**config.mk**
```make
export PLATFORM = ihp-sg13g2
export DESIGN_NAME = cpu_datapath
export DESIGN_NICKNAME = d
export VERILOG_FILES = /design/src/rtl/cpu_pkg.sv /design/src/rtl/cpu_alu.sv /design/src/rtl/cpu_datapath.sv
export SDC_FILE = /design/constraint.sdc
export NUM_CORES = 1
export LEC_CHECK = 0
export ABC_AREA = 1
export BUFFER_PORTS_ARGS = -buffer_cell sg13g2_buf_2
export CORE_ASPECT_RATIO = 0.75
export CORE_MARGIN = 20
export CORE_UTILIZATION = 40
export DETAILED_ROUTE_END_ITERATION = 10
export PLACE_DENSITY = 0.67
export SYNTH_ARGS = -nofsm -noshare
export SYNTH_HDL_FRONTEND = slang
export SYNTH_HIERARCHICAL = 1
export SYNTH_SLANG_ARGS = --single-unit
export TNS_END_PERCENT = 100
```
**constraint.sdc**
```tcl
create_clock -name CLK -period 3.9 [get_ports CLK]
set_input_delay 0.78 -clock CLK [delete_from_list [all_inputs] [get_ports CLK]]
set_output_delay 0.78 -clock CLK [all_outputs]
set_load 0.02 [all_outputs]
```
**src/rtl/cpu_pkg.sv**
```systemverilog
// cpu_pkg: shared opcodes, ACC source encodings, widths and state type for the accumulator CPU
package cpu_pkg;
  localparam int DATA_W_DEF = 4;
  localparam int PC_W_DEF = 4;
  localparam logic [3:0] OP_NOP = 4'b0000;
  localparam logic [3:0] OP_ADD = 4'b0001;
  localparam logic [3:0] OP_SUB = 4'b0010;
  localparam logic [3:0] OP_NOR = 4'b0011;
  localparam logic [3:0] OP_LDR = 4'b0100;
  localparam logic [3:0] OP_STR = 4'b0101;
  localparam logic [3:0] OP_JZR = 4'b0110;
  localparam logic [3:0] OP_JZI = 4'b0111;
  localparam logic [3:0] OP_JCR = 4'b1000;
  localparam logic [3:0] OP_JCI = 4'b1010;
  localparam logic [3:0] OP_SHL = 4'b1011;
  localparam logic [3:0] OP_SHR = 4'b1100;
  localparam logic [3:0] OP_LDI = 4'b1101;
  localparam logic [3:0] OP_HALT = 4'b1111;
  localparam logic [1:0] ACC_IMM = 2'b00;
  localparam logic [1:0] ACC_ALU = 2'b01;
  localparam logic [1:0] ACC_REG = 2'b10;
  localparam logic [1:0] ACC_HOLD = 2'b11;
  typedef enum logic {FETCH0, RUN} state_t;
endpackage

```
**src/rtl/cpu_alu.sv**
```systemverilog
// cpu_alu: combinational ALU, (i_a, i_b, i_sel) -> (o_res, o_carry); unknown codes pass i_a with carry 0
module cpu_alu
  import cpu_pkg::*;
#(
  parameter int W = DATA_W_DEF
) (
  input  logic [W-1:0] i_a,
  input  logic [W-1:0] i_b,
  input  logic [3:0]   i_sel,
  output logic [W-1:0] o_res,
  output logic         o_carry
);
  always_comb begin
    {o_carry, o_res} = {1'b0, i_a};
    case (i_sel)
      OP_ADD: {o_carry, o_res} = {1'b0, i_a} + {1'b0, i_b};
      OP_SUB: begin
        o_res = i_a - i_b;
        o_carry = i_b > i_a;
      end
      OP_NOR: o_res = ~(i_a | i_b);
      OP_SHR: {o_res, o_carry} = {1'b0, i_a};
      OP_SHL: {o_carry, o_res} = {i_a, 1'b0};
      default: ;
    endcase
  end
endmodule

```
**src/rtl/cpu_datapath.sv**
```systemverilog
// cpu_datapath: PC, IR, ACC, carry, 16-entry register file and ALU of the accumulator CPU
//   in : CLK, CLB (async active-low reset), Instr (ROM word at PCAddr), controller strobes
//        LoadIR/IncPC/SelPC/LoadPC/LoadReg/LoadAcc, SelAcc (ACC source), SelALU (ALU op)
//   out: PCAddr (next PC, ROM address), Opcode (IR[7:4]), Z (ACC != 0), C (carry), Halted
module cpu_datapath
  import cpu_pkg::*;
#(
  parameter int DATA_W = DATA_W_DEF,
  parameter int PC_W = PC_W_DEF
) (
  input  logic              CLK,
  input  logic              CLB,
  input  logic [7:0]        Instr,
  input  logic              LoadIR,
  input  logic              IncPC,
  input  logic              SelPC,
  input  logic              LoadPC,
  input  logic              LoadReg,
  input  logic              LoadAcc,
  input  logic [1:0]        SelAcc,
  input  logic [3:0]        SelALU,
  output logic [PC_W-1:0]   PCAddr,
  output logic [3:0]        Opcode,
  output logic              Z,
  output logic              C,
  output logic              Halted
);
  state_t r_state;
  logic [PC_W-1:0] r_pc;
  logic [7:0] r_ir;
  logic [DATA_W-1:0] r_acc;
  logic r_c;
  logic [DATA_W-1:0] r_regs [16];
  logic w_run;
  logic [3:0] w_operand;
  logic [DATA_W-1:0] w_imm, w_r, w_alu_res, w_acc_d;
  logic w_alu_c;
  logic [PC_W-1:0] w_next_pc;
  assign w_run = r_state == RUN;
  assign w_operand = r_ir[3:0];
  assign w_imm = DATA_W'(w_operand);
  assign w_r = r_regs[w_operand];
  assign w_next_pc = LoadPC ? (SelPC ? PC_W'(w_imm) : PC_W'(w_r)) :
                     IncPC ? r_pc + PC_W'(1) : r_pc;
  // FETCH0 always fetches address 0, whatever the (possibly unknown) strobes say
  assign PCAddr = w_run ? w_next_pc : '0;
  assign Opcode = r_ir[7:4];
  assign Z = |r_acc;
  assign C = r_c;
  assign Halted = w_run && Opcode == OP_HALT;
  assign w_acc_d = SelAcc == ACC_IMM ? w_imm :
                   SelAcc == ACC_ALU ? w_alu_res :
                   SelAcc == ACC_REG ? w_r : r_acc;
  cpu_alu #(.W(DATA_W)) u_alu (
    .i_a(r_acc),
    .i_b(w_r),
    .i_sel(SelALU),
    .o_res(w_alu_res),
    .o_carry(w_alu_c)
  );
  always_ff @(posedge CLK or negedge CLB) begin
    if (!CLB) begin
      r_state <= FETCH0;
      r_pc <= '0;
      r_ir <= '0;
      r_acc <= '0;
      r_c <= 1'b0;
    end else if (!w_run) begin
      r_state <= RUN;
      r_pc <= '0;
      r_ir <= Instr;
    end else begin
      r_pc <= w_next_pc;
      if (LoadIR) r_ir <= Instr;
      if (LoadAcc) r_acc <= w_acc_d;
      if (LoadAcc && SelAcc == ACC_ALU) r_c <= w_alu_c;
    end
  end
  // the register read above sees the pre-edge value even when it is written this edge
  always_ff @(posedge CLK or negedge CLB) begin
    if (!CLB) begin
      for (int i = 0; i < 16; i++) r_regs[i] <= '0;
    end else if (w_run && LoadReg) begin
      r_regs[w_operand] <= r_acc;
    end
  end
endmodule

```
==> results of run 1 <==
## worst max-delay path by stage
stage,slack (ns),depth (start not counted),to,startpoint
2_1_floorplan,1.79,8,PCAddr[3],IncPC
5_1_grt,0.94,13,PCAddr[2],r_ir[0]
3_3_place_gp,1.57,13,PCAddr[0],r_ir[0]
4_1_cts,1.13,13,PCAddr[2],r_ir[0]
3_5_place_dp,1.51,20,r_acc[3],r_ir[0]
6_report,1.12,13,PCAddr[2],r_ir[1]
## sequential cells by signal, indices dropped and copies added, names as in the netlist
signal / count
r_ir: 8
r_regs: 64
r_pc: 4
r_state: 1
C: 1
r_acc: 4
## cells by family (layout without fill, tap and decap cells)
group,Yosys count,after routing,synth area share
AOI/OAI and AO/OA,103,103,0.118
other,1,1,0.000891
muxes,3,3,0.00669
buffers and inverters,50,128,0.0477
and+or+nand+nor,325,325,0.324
xor gates and xnor gates,5,5,0.00891
DFF,82,82,0.493
## final cells by class
type	instances	area (sq um)
Clock inverter	14	76.2
Tie cell	1	7.26
Sequential cell	82	4020
Inverter	29	172
Fill cell	1116	9930
Timing Repair Buffer	68	552
Clock buffer	17	749
Multi-Input combinational cell	436	3730
## per-stage QoR
stage | hold WS, ns | total power (uW) | utilization | setup slack (ns) | instances
floorplan | 0.268 | 1780 | - | 1.79 | 569
global placement | 0.279 | 1920 | 0.441 | 1.57 | 616
detailed placement | 0.282 | 1930 | 0.441 | 1.51 | 616
CTS | 0.292 | 2850 | 0.484 | 1.13 | 647
global route | 0.298 | 2950 | 0.484 | 0.942 | 647
finish | 0.289 | 2840 | 0.484 | 1.12 | 647
## per-layer routing
layer   share of wire  wire length (um)  vias up
Metal1              -                 -     2072
Metal2           0.47              8090     1916
Metal3           0.51              8760       91
Metal4          0.026               447        0
Metal5              0                 0        -
## critical path: stages (launching register included)
cell and delay, ns:
dfrbpq_1 0.24, buf_1 0.22, inv_2 0.12, buf_1 0.18, nor2_1 0.16, nand2_1 0.08, nand2_1 0.04, nor2_1 0.04
nor2_1 0.06, nor2_1 0.04, nand2_1 0.14, nand2_1 0.11, a21oi_1 0.12, buf_2 0.13
## power by group through the flow
stage          combinational [uW]  clock [uW]  sequential (uW)
5_1_grt                       466         955             1530
3_3_place_gp                  394           0             1530
4_1_cts                       411         920             1520
2_1_floorplan                 288           0             1490
3_5_place_dp                  408           0             1520
6_report                      415         908             1520
## placed cells by master (no fill, tap or decap), types with 2 or more instances in the layout
master	n
a21oi_1	17
a221oi_1	4
and2_1	2
buf_1	36
buf_16	16
buf_2	32
dfrbpq_1	82
inv_1	39
inv_2	2
inv_4	2
mux2_1	3
nand2_1	169
nand2_2	21
nand2b_1	4
nand3_1	45
nand3b_1	2
nand4_1	4
nor2_1	53
nor2_2	3
nor2b_1	11
nor3_1	5
nor3_2	4
o21ai_1	81
xnor2_1	3
xor2_1	2
==> key figures, run 1 <==
Outcome
  • Status: finished with violations
  • Failing checks: max-fanout violations

Place
  • Placed cell area: ~8500 sq um
  • DPL Wire Length: around 13000 um
  • I/O Buffers: 32
  • Routability Congestion: between 0.4 and 0.5

Run
  • Maxcap violations: 0

Hold path
  • Worst hold path type: reg2reg
  • Worst Hold Launch: r_regs[21]
  • Hold depth: 2
  • Hold Path End: r_regs[21]

Timing
  • Hold Fails Final Rpt: 0
  • Slew Limit Headroom: 0.846
  • Max-fanout violation count: 1
  • Setup TNS: 0 ns
  • Worst Max-Slew Pin Slew: approximately 0.39 ns
  • RSZ-0062 raised after global routing: no
  • Skew final: between 0.007 and 0.008 ns
  • Period utilisation layout: 0.714
  • Post-layout min period: around 2.8 ns
  • Slew Limit Fails: 0
  • Final setup fails: 0
  • FMAX: between 0.3 and 0.4 GHz

Pwr
  • Comb pwr share: 0.146
  • Psw: roughly 640 uW
  • Switch share: 0.226
  • Clock share of power: 0.320
  • Reg power frac: 0.534
  • P_int: around 2200 uW
  • VDD IR max: just over 3 mV
  • Pleak: slightly below 0.7 uW
  • Cell Pwr Density: between 300 and 400 nW/um^2

Global route
  • Total Routing Usage GR: 0.0707
  • GR Overflow Total: 0
  • First-pass GRT wire length: around 27000 um
  • Gr busiest metal: Metal2
  • Vias in the first global route: between 4000 and 5000
  • Initial antenna violation count: 0
  • Metal4 GRT Util: 0
  • Largest net degree at the start of global routing: 17
  • GRT Metal3 Usage: 0.126
  • Metal2 global-route usage: 0.161

Synth
  • Post-synth top area cell: dfrbpq_1
  • Syn Inst Count: approximately 570
  • Share of the synthesized area in the top cell type: 0.493
  • Yosys reg bits: just over 80
  • Syn Std Cell Area: between 8000 and 9000 sq um
  • Top post-synthesis cells by area: dfrbpq_1 (49%), nand2_1 (15%), o21ai_1 (9.0%), nand3_1 (5.0%), nor2_1 (4.7%)
  • Post-synthesis sequential area ratio: 0.493
  • Post-synth cell types: 30
  • Syn avg cell area: between 10 and 15 sq um
  • Count leader, synth: nand2_1
  • Synthesized Nets: 591
  • Yosys warnings: 4
  • Synth Flop Type: dfrbpq_1
  • Synth top cells by count: nand2_1 (169), dfrbpq_1 (82), o21ai_1 (81)

Clock network
  • Post-CTS sizing: 0
  • CTS Hold Bufs: 0
  • H-tree levels: 4
  • CTS tree: built
  • # Post-CTS Setup Buffers: 0
  • Root Buffer: buf_8
  • Clock transition at the registers of the reported paths: 0.03 ns
  • Clk buf depth: 2
  • Skew-Pair Late Insertion Delay: around 0.30 ns
  • Sink Count: 82
  • CTS buffer count: 17

Worst setup path
  • CP arrival: ~2.0 ns
  • CP Max Fanout: 8
  • Worst Reg2Reg Path Length in Cells: 20
  • CP Class: reg2out
  • Crit. End Element: primary output
  • Startpoint Class: flop
  • Crit path required time: 3.12 ns
  • Reg-to-reg slack, setup: around 1.5 ns
  • FF-to-FF End: r_acc[3]
  • FF-to-FF Start: r_ir[0]

Floorplan
  • Core Box Area: roughly 19000 sq um
  • FP Rows: 31
  • Die area: roughly 33000 sq um
  • Initial core utilization: 0.423
  • Die X: 205 um
  • Vert. Die Dim: ~160 um
  • Top-Level Pins: 33
  • TAP cells: 0

Layout
  • Antenna diodes: 0
  • Share of layout cells above drive strength 1: 0.128
  • P&R area growth vs syn: 14.3%
  • Final instance area: approximately 9300 sq um
  • Final #Nets: around 660

Detailed routing
  • Avg Vias per Cell: approximately 6.3
  • DR vias: 4079
  • DR iter-0 viols: 187
  • Wire per inst: between 20 and 30 um
  • DRC: 0
  • DRT Wirelength: 17300 um
  • Drt first pass iters: 4
  • Post-route antenna net violation count: 0
(Power assumes the default switching activity.)
==> run 2: changes to the inputs <==
- ABC_AREA: 1 -> 0
- PLACE_DENSITY: 0.67 -> 0.69
- clock period: 3.9 -> 2.5 ns (I/O delays scaled with it)
==> run 2 against run 1 <==
  * The flow still finishes with violations (max-fanout violations)
  * Non-clock buffer count grew 9
  * Critical path depth grew 1
  * Synthesized area grew 4.4%
  * Via count shrank 14%
  * Sequential share of layout area shrank 1.0 points
  * Final area grew 2.5%
  * Final cell count shrank 23%
  * Global-route usage shrank 0.52 points
  * Critical endpoint is now r_acc[3]
  * Largest power group unchanged
==> key figures, run 2 <==
Layout
  • P&R area growth vs syn: 12.2%
  • Commonest cells after routing, fill and taps aside: dfrbpq_1 (81), mux2_1 (76), buf_1 (39)
  • Largest Register: r_regs
  • Most common cell after layout, fill and taps aside: dfrbpq_1
  • Final #Nets: 511
  • Filler cells: 1137
  • Largest registers: r_regs x64, r_ir x8
  • Max FFs per register: 64
  • Antenna diodes: 0
  • Share of layout cells above drive strength 1: 0.124

Detailed routing
  • DR iter-0 viols: approximately 150
  • DRC: 0
  • Drt first pass iters: 4
  • Routed wl Metal3: about 8400 um
  • DR vias: 3528
  • DRT Wirelength: 16500 um
  • Metal4 Routed Length: about 360 um
  • Wire per inst: about 33 um
  • Highest metal used: Metal5
  • Avg Vias per Cell: roughly 7.0
  • DRT Metal2 WL: ~7700 um
  • Post-route antenna net violation count: 0

Floorplan
  • TAP cells: 0
  • FP Rows: 32
  • Initial core utilization: 0.418
  • Die X: between 200 and 250 um
  • Vert. Die Dim: between 150 and 200 um
  • Die area: ~35000 sq um
  • Core Box Area: 20300 sq um
  • Top-Level Pins: 33

Global route
  • Total Routing Usage GR: 0.0655
  • Vias in the first global route: 3764
  • Initial antenna violation count: 0
  • First-pass GRT wire length: approximately 26000 um
  • GR Overflow Total: 0
  • Largest net degree at the start of global routing: 17

Clock network
  • Clock transition at the registers of the reported paths: 0.03 ns
  • H-tree levels: 4
  • Sink Count: slightly above 80
  • Skew-Pair Late Insertion Delay: around 0.30 ns
  • Clk buf depth: 2
  • CTS tree: built
  • # Post-CTS Setup Buffers: 0
  • CTS buffer count: 17
  • CTS Hold Bufs: 0
  • Root Buffer: buf_8

Timing
  • Slew Limit Fails: 0
  • RSZ-0062 raised after global routing: no
  • Hold Fails Final Rpt: 0
  • Max-fanout violation count: 1
  • Skew final: between 0.005 and 0.006 ns
  • Post-layout min period: 2.31 ns
  • Setup TNS: 0 ns
  • Final setup fails: 0
  • Worst Max-Slew Pin Slew: 0.502 ns
  • Period utilisation layout: 0.925
  • Min Hold Slack: ~0.32 ns
  • FMAX: between 0.4 and 0.5 GHz
  • Slew Limit Headroom: 0.800

Synth
  • Post-synthesis sequential area ratio: 0.473
  • Yosys warnings: 4
  • Top post-synthesis cells by area: dfrbpq_1 (47%), mux2_1 (16%), mux4_1 (6.7%), o21ai_1 (2.6%), a22oi_1 (2.3%)
  • Syn Inst Count: approximately 430
  • Synth Flop Type: dfrbpq_1
  • Post-synth top area cell: dfrbpq_1
  • Yosys reg bits: 82
  • Synth top cells by count: dfrbpq_1 (82), mux2_1 (76), nor2_1 (26)
  • Syn avg cell area: between 15 and 20 sq um
  • Largest family of logic cells by synthesized area: multiplexers
  • Xor and xnor area share after synthesis: 0.0137
  • Simple-Gate Fraction of Synth Area: 0.132
  • Syn Std Cell Area: about 8500 sq um
  • Post-synthesis mux area share: 0.230
  • Share of the synthesized area in the top cell type: 0.473
  • Compound-Gate Fraction of Synth Area: 0.0877
  • Synthesized Nets: around 450
  • Post-synth cell types: 37
  • Count leader, synth: dfrbpq_1

Worst setup path
  • CP cell instances: buf_1 > mux4_1 > a22oi_1 > and2_1 > inv_1 > nor2_2 > a21oi_1 > a221oi_1 > xnor2_1 > o21ai_1 > nand2_1 > nand2b_1 > a21oi_1 > a21o_1
  • Crit. End Element: flop
  • CP Class: reg2reg
  • CP Max Fanout: 8
  • CP arrival: between 2 and 2.5 ns
  • Startpoint Class: flop
  • Crit-path max cell delay: roughly 0.3 ns
  • Crit path required time: between 2 and 3 ns
  • Cell repeated most along the worst path: a21oi_1
  • Critical Path Slowest Stage Cell: dfrbpq_1

Pwr
  • Pleak: about 0.74 uW
  • Cell Pwr Density: 461 nW/um^2
  • VDD IR max: slightly above 9 mV

Hold path
  • Worst hold path type: reg2reg

Place
  • I/O Buffers: 32
  • DPL Wire Length: around 13000 um
  • Routability Congestion: 0.471

Outcome
  • Status: finished with violations
  • Failing checks: max-fanout violations

Run
  • Maxcap violations: 0
[run 2: cell types whose count changed after synthesis, sizes merged, moves of 5 or more]
cell | previous run | this run
nand2 | 190 | 22
mux2 | 3 | 76
o21ai | 81 | 24
nand3 | 45 | 10
nor2 | 56 | 27
a22oi | 0 | 18
mux4 | 0 | 15
inv | 29 | 16
buf | 21 | 33
and2 | 2 | 13
a21o | 1 | 6
and3 | 0 | 5
nand2b | 5 | 10
nor2b | 12 | 7
[run 2: cell type report]
type | instances | area (sq um) | share of cell area
timing repair buffer | 77 | 657 | 0.0689
inverter | 16 | 88.9 | 0.00933
clock buffer | 17 | 749 | 0.0786
clock inverter | 14 | 76.2 | 0.00800
tie | 1 | 7.26 | 0.000761
multi-input combinational | 294 | 3930 | 0.413
sequential | 82 | 4020 | 0.422
[run 2: worst max-delay path, delay by kind of cell, from the launching register on]
kind	cells	cell delay, ns
buffers and inverters	2	0.40
DFF	1	0.30
xor gates and xnor gates	1	0.13
and+or+nand+nor	4	0.41
AOI/OAI and AO/OA	6	0.75
muxes	1	0.19
[run 2: report_power, final]
group | internal, uW | total [uW] | switching, uW
sequential | 2150 | 2270 | 116
combinational | 349 | 716 | 367
clock | 974 | 1410 | 440
total | 3470 | 4400 | 922
[run 2: cells by family (layout without fill, tap and decap cells)]
logic type	count (synthesis)	in the layout
AO/OA/AOI/OAI	72	72
AND/OR/NAND/NOR	123	123
multiplexers	91	91
other	1	1
flip-flops	82	82
buffers and inverters	49	124
XOR/XNOR	8	8
[run 2: final timing paths]
kind / from / to / slack (ns) / depth (start not counted)
hold reg to reg: r_regs[52] / r_regs[52] / 0.32 / 1
setup / recovery: r_ir[1] / r_acc[3] / 0.19 / 14
hold / removal: r_regs[52] / r_regs[52] / 0.32 / 1
min in group asynchronous: CLB / r_regs[34] / 0.55 / 2
max in group asynchronous: CLB / r_regs[29] / 1.42 / 4
setup reg to reg: r_ir[1] / r_acc[3] / 0.19 / 14
[run 2: metrics by stage]
| step | total power (uW) | area, sq um | instances | worst slack (ns) | util |
|---|---|---|---|---|---|
| floorplan | 2810 | 8500 | 426 | 0.585 | - |
| global placement | 2970 | 8700 | 470 | 0.240 | 0.428 |
| detailed placement | 2980 | 8700 | 470 | 0.141 | 0.428 |
| CTS | 4410 | 9530 | 501 | 0.137 | 0.469 |
| global route | 4550 | 9530 | 501 | 0.0275 | 0.469 |
| finish | 4400 | 9530 | 501 | 0.188 | 0.469 |
[run 2: routing by layer]
| metal | GRT usage | up-vias |
|---|---|---|
| Metal1 | - | 1761 |
| Metal2 | 0.144 | 1694 |
| Metal3 | 0.119 | 71 |
| Metal4 | 0.000628 | 2 |
| Metal5 | 0 | - |
[run 2: timing repair]
action / 4_1_cts / 5_1_grt
endpoints found under the hold margin: 0 / 0
resized for setup: 0 / 1
setup endpoints to repair: 0 / 1
==> run 3: changes to the inputs <==
- GPL_ROUTABILITY_DRIVEN: unset -> 0
- GPL_TIMING_DRIVEN: unset -> 0
==> run 3 against run 2 <==
  * The flow still finishes with violations (max-fanout violations)
  * Critical path depth is 2 higher
  * Wire length is 8.9% higher
  * Non-clock buffer count is 35 higher
  * First-iteration DRC count is 53% higher
  * Core utilization is 2.5 points higher
  * Flip-flop and latch count stayed put
  * Clock skew is 0.0020 ns lower
  * Register-to-register slack worse by 0.07 ns
  * Worst hold slack worse by 0.0013 ns
  * Sequential share of layout area is 2.1 points lower
  * Sequential power hardly changed
  * Critical endpoint unchanged
  * Highest routed layer unchanged
==> key figures, run 3 (synthesized netlist as in run 2, its figures left out) <==
Layout
  • Max FFs per register: 64
  • Commonest cells after routing, fill and taps aside: dfrbpq_1 (82), mux2_1 (76), buf_1 (63)
  • Filler-free cell count of the finished design: approximately 540
  • Antenna diodes: 0
  • Share of layout cells above drive strength 1: 0.142
  • Most common cell after layout, fill and taps aside: dfrbpq_1
  • Final instance area: around 10000 sq um
  • Filler cells: 1124
  • P&R area growth vs syn: 18.1%
  • Largest Register: r_regs
  • Largest registers: r_regs x64, r_ir x8
  • Final #Nets: 546

Global route
  • Vias in the first global route: around 3800
  • Initial antenna violation count: 0
  • Largest net degree at the start of global routing: 17
  • Total Routing Usage GR: 0.0705
  • First-pass GRT wire length: about 27000 um
  • GR Overflow Total: 0

Run
  • Maxcap violations: 0

Clock network
  • Clock transition at the registers of the reported paths: 0.03 ns
  • CTS tree: built
  • Skew-Pair Late Insertion Delay: approximately 0.3 ns
  • H-tree levels: 4
  • Clk buf depth: 2
  • CTS Hold Bufs: 0
  • CTS buffer count: 17
  • Root Buffer: buf_8
  • Sink Count: 82

Outcome
  • Status: finished with violations
  • Failing checks: max-fanout violations

Detailed routing
  • Post-route antenna net violation count: 0
  • DR vias: between 3000 and 4000
  • DRT Wirelength: around 18000 um
  • Drt first pass iters: 4
  • Wire per inst: between 30 and 40 um
  • Metal4 Routed Length: roughly 560 um
  • DRT Metal2 WL: about 8000 um
  • DRC: 0
  • Avg Vias per Cell: between 6 and 7
  • Highest metal used: Metal5
  • Routed wl Metal3: roughly 9100 um
  • DR iter-0 viols: around 240

Timing
  • Skew final: between 0.003 and 0.004 ns
  • Hold Fails Final Rpt: 0
  • Period utilisation layout: 0.953
  • Slew Limit Headroom: 0.788
  • Post-layout min period: 2.38 ns
  • Final setup fails: 0
  • FMAX: between 0.4 and 0.5 GHz
  • Max-fanout violation count: 1
  • Slew Limit Fails: 0
  • Worst Max-Slew Pin Slew: about 0.53 ns
  • Fin worst setup slack: around 0.12 ns

Place
  • I/O Buffers: 31
  • DPL Wire Length: roughly 14000 um
  • Placed cell area: about 9000 sq um
  • Pre-CTS WS: -0.573 ns
  • DP Cell Count: 493

Floorplan
  • Core Box Area: roughly 20000 sq um
  • TAP cells: 0
  • Die X: 208 um
  • Vert. Die Dim: about 170 um
  • FP Rows: 32
  • Die area: about 35000 sq um
  • Top-Level Pins: 33
  • Initial core utilization: 0.418

Pwr
  • Cell Pwr Density: ~450 nW/um^2
  • VDD IR max: about 5.5 mV
  • Pleak: 0.715 uW

Worst setup path
  • Critical path buffers and inverters: 5
  • Critical Path Slowest Stage Cell: mux4_1
  • Crit-path max cell delay: roughly 0.26 ns
  • Critical path's top delay family: compound AO/OA/AOI/OAI gates
  • Startpoint Class: flop
  • Crit. End Element: flop
  • CP Class: reg2reg
  • CP Max Fanout: 8
  • Crit path required time: around 2.7 ns
  • CP arrival: about 2.6 ns
  • CP cell instances: buf_8 > buf_16 > buf_8 > mux4_1 > mux4_1 > buf_16 > buf_2 > nor2_2 > a21oi_1 > a221oi_1 > xnor2_1 > o21ai_1 > nand2_1 > nand2b_1 > a21oi_1 > a21o_1

Hold path
  • Worst hold path type: reg2reg
run 3: layer usage:
layer   up-vias  GRT usage
Metal1     1829          -
Metal4        2   0.000628
Metal5        -          0
Metal3      107      0.131
Metal2     1771      0.151
run 3: power breakdown:
part	switching, uW	internal [uW]	total (uW)
sequential	100	2150	2250
clock	458	974	1430
combinational	411	444	855
total	970	3570	4540
run 3: through the flow:
stage	power [uW]	hold WS (ns)	util	TNS [ns]
floorplan	2810	0.299	-	0
global placement	3000	0.308	0.432	0
detailed placement	3060	0.310	0.445	-1.73
CTS	4520	0.318	0.490	0
global route	4690	0.324	0.494	-0.00540
finish	4540	0.315	0.494	0
run 3: worst register-to-register path: cells and delay by family, from the launching register on:
kind	cells	stage delay [ns]
AOI/OAI and AO/OA	5	0.66
buffers and inverters	5	0.48
muxes	2	0.52
xor gates and xnor gates	1	0.10
and+or+nand+nor	3	0.30
DFF	1	0.19
run 3: final timing paths:
path                            startpoint    endpoint  cells past startpoint  slack, ns
worst max-delay path               r_ir[0]    r_acc[3]                     16       0.12
worst min-delay path                     C           C                      1       0.31
worst max register to register     r_ir[0]    r_acc[3]                     16       0.12
worst min register to register           C           C                      1       0.31
max in group asynchronous              CLB  r_regs[29]                      5       1.22
min in group asynchronous              CLB     r_state                      3       0.71
run 3: timing repair:
action                                  in CTS  in global routing
setup buffers                                6                  6
pin swaps                                    1                  6
gates resized for setup                     14                  4
endpoints found under the hold margin        0                  0
endpoints found under the setup margin       8                  2
run 3: layout make-up:
class                           count  area (sq um)  share of cell area
Buffer                             33           464              0.0463
Clock buffer                       17           749              0.0747
Clock inverter                     14          76.2             0.00759
Inverter                           16          90.7             0.00904
Multi-Input combinational cell    294          3940               0.393
Sequential cell                    82          4020               0.400
Tie cell                            1          7.26            0.000723
Timing Repair Buffer               79           688              0.0685
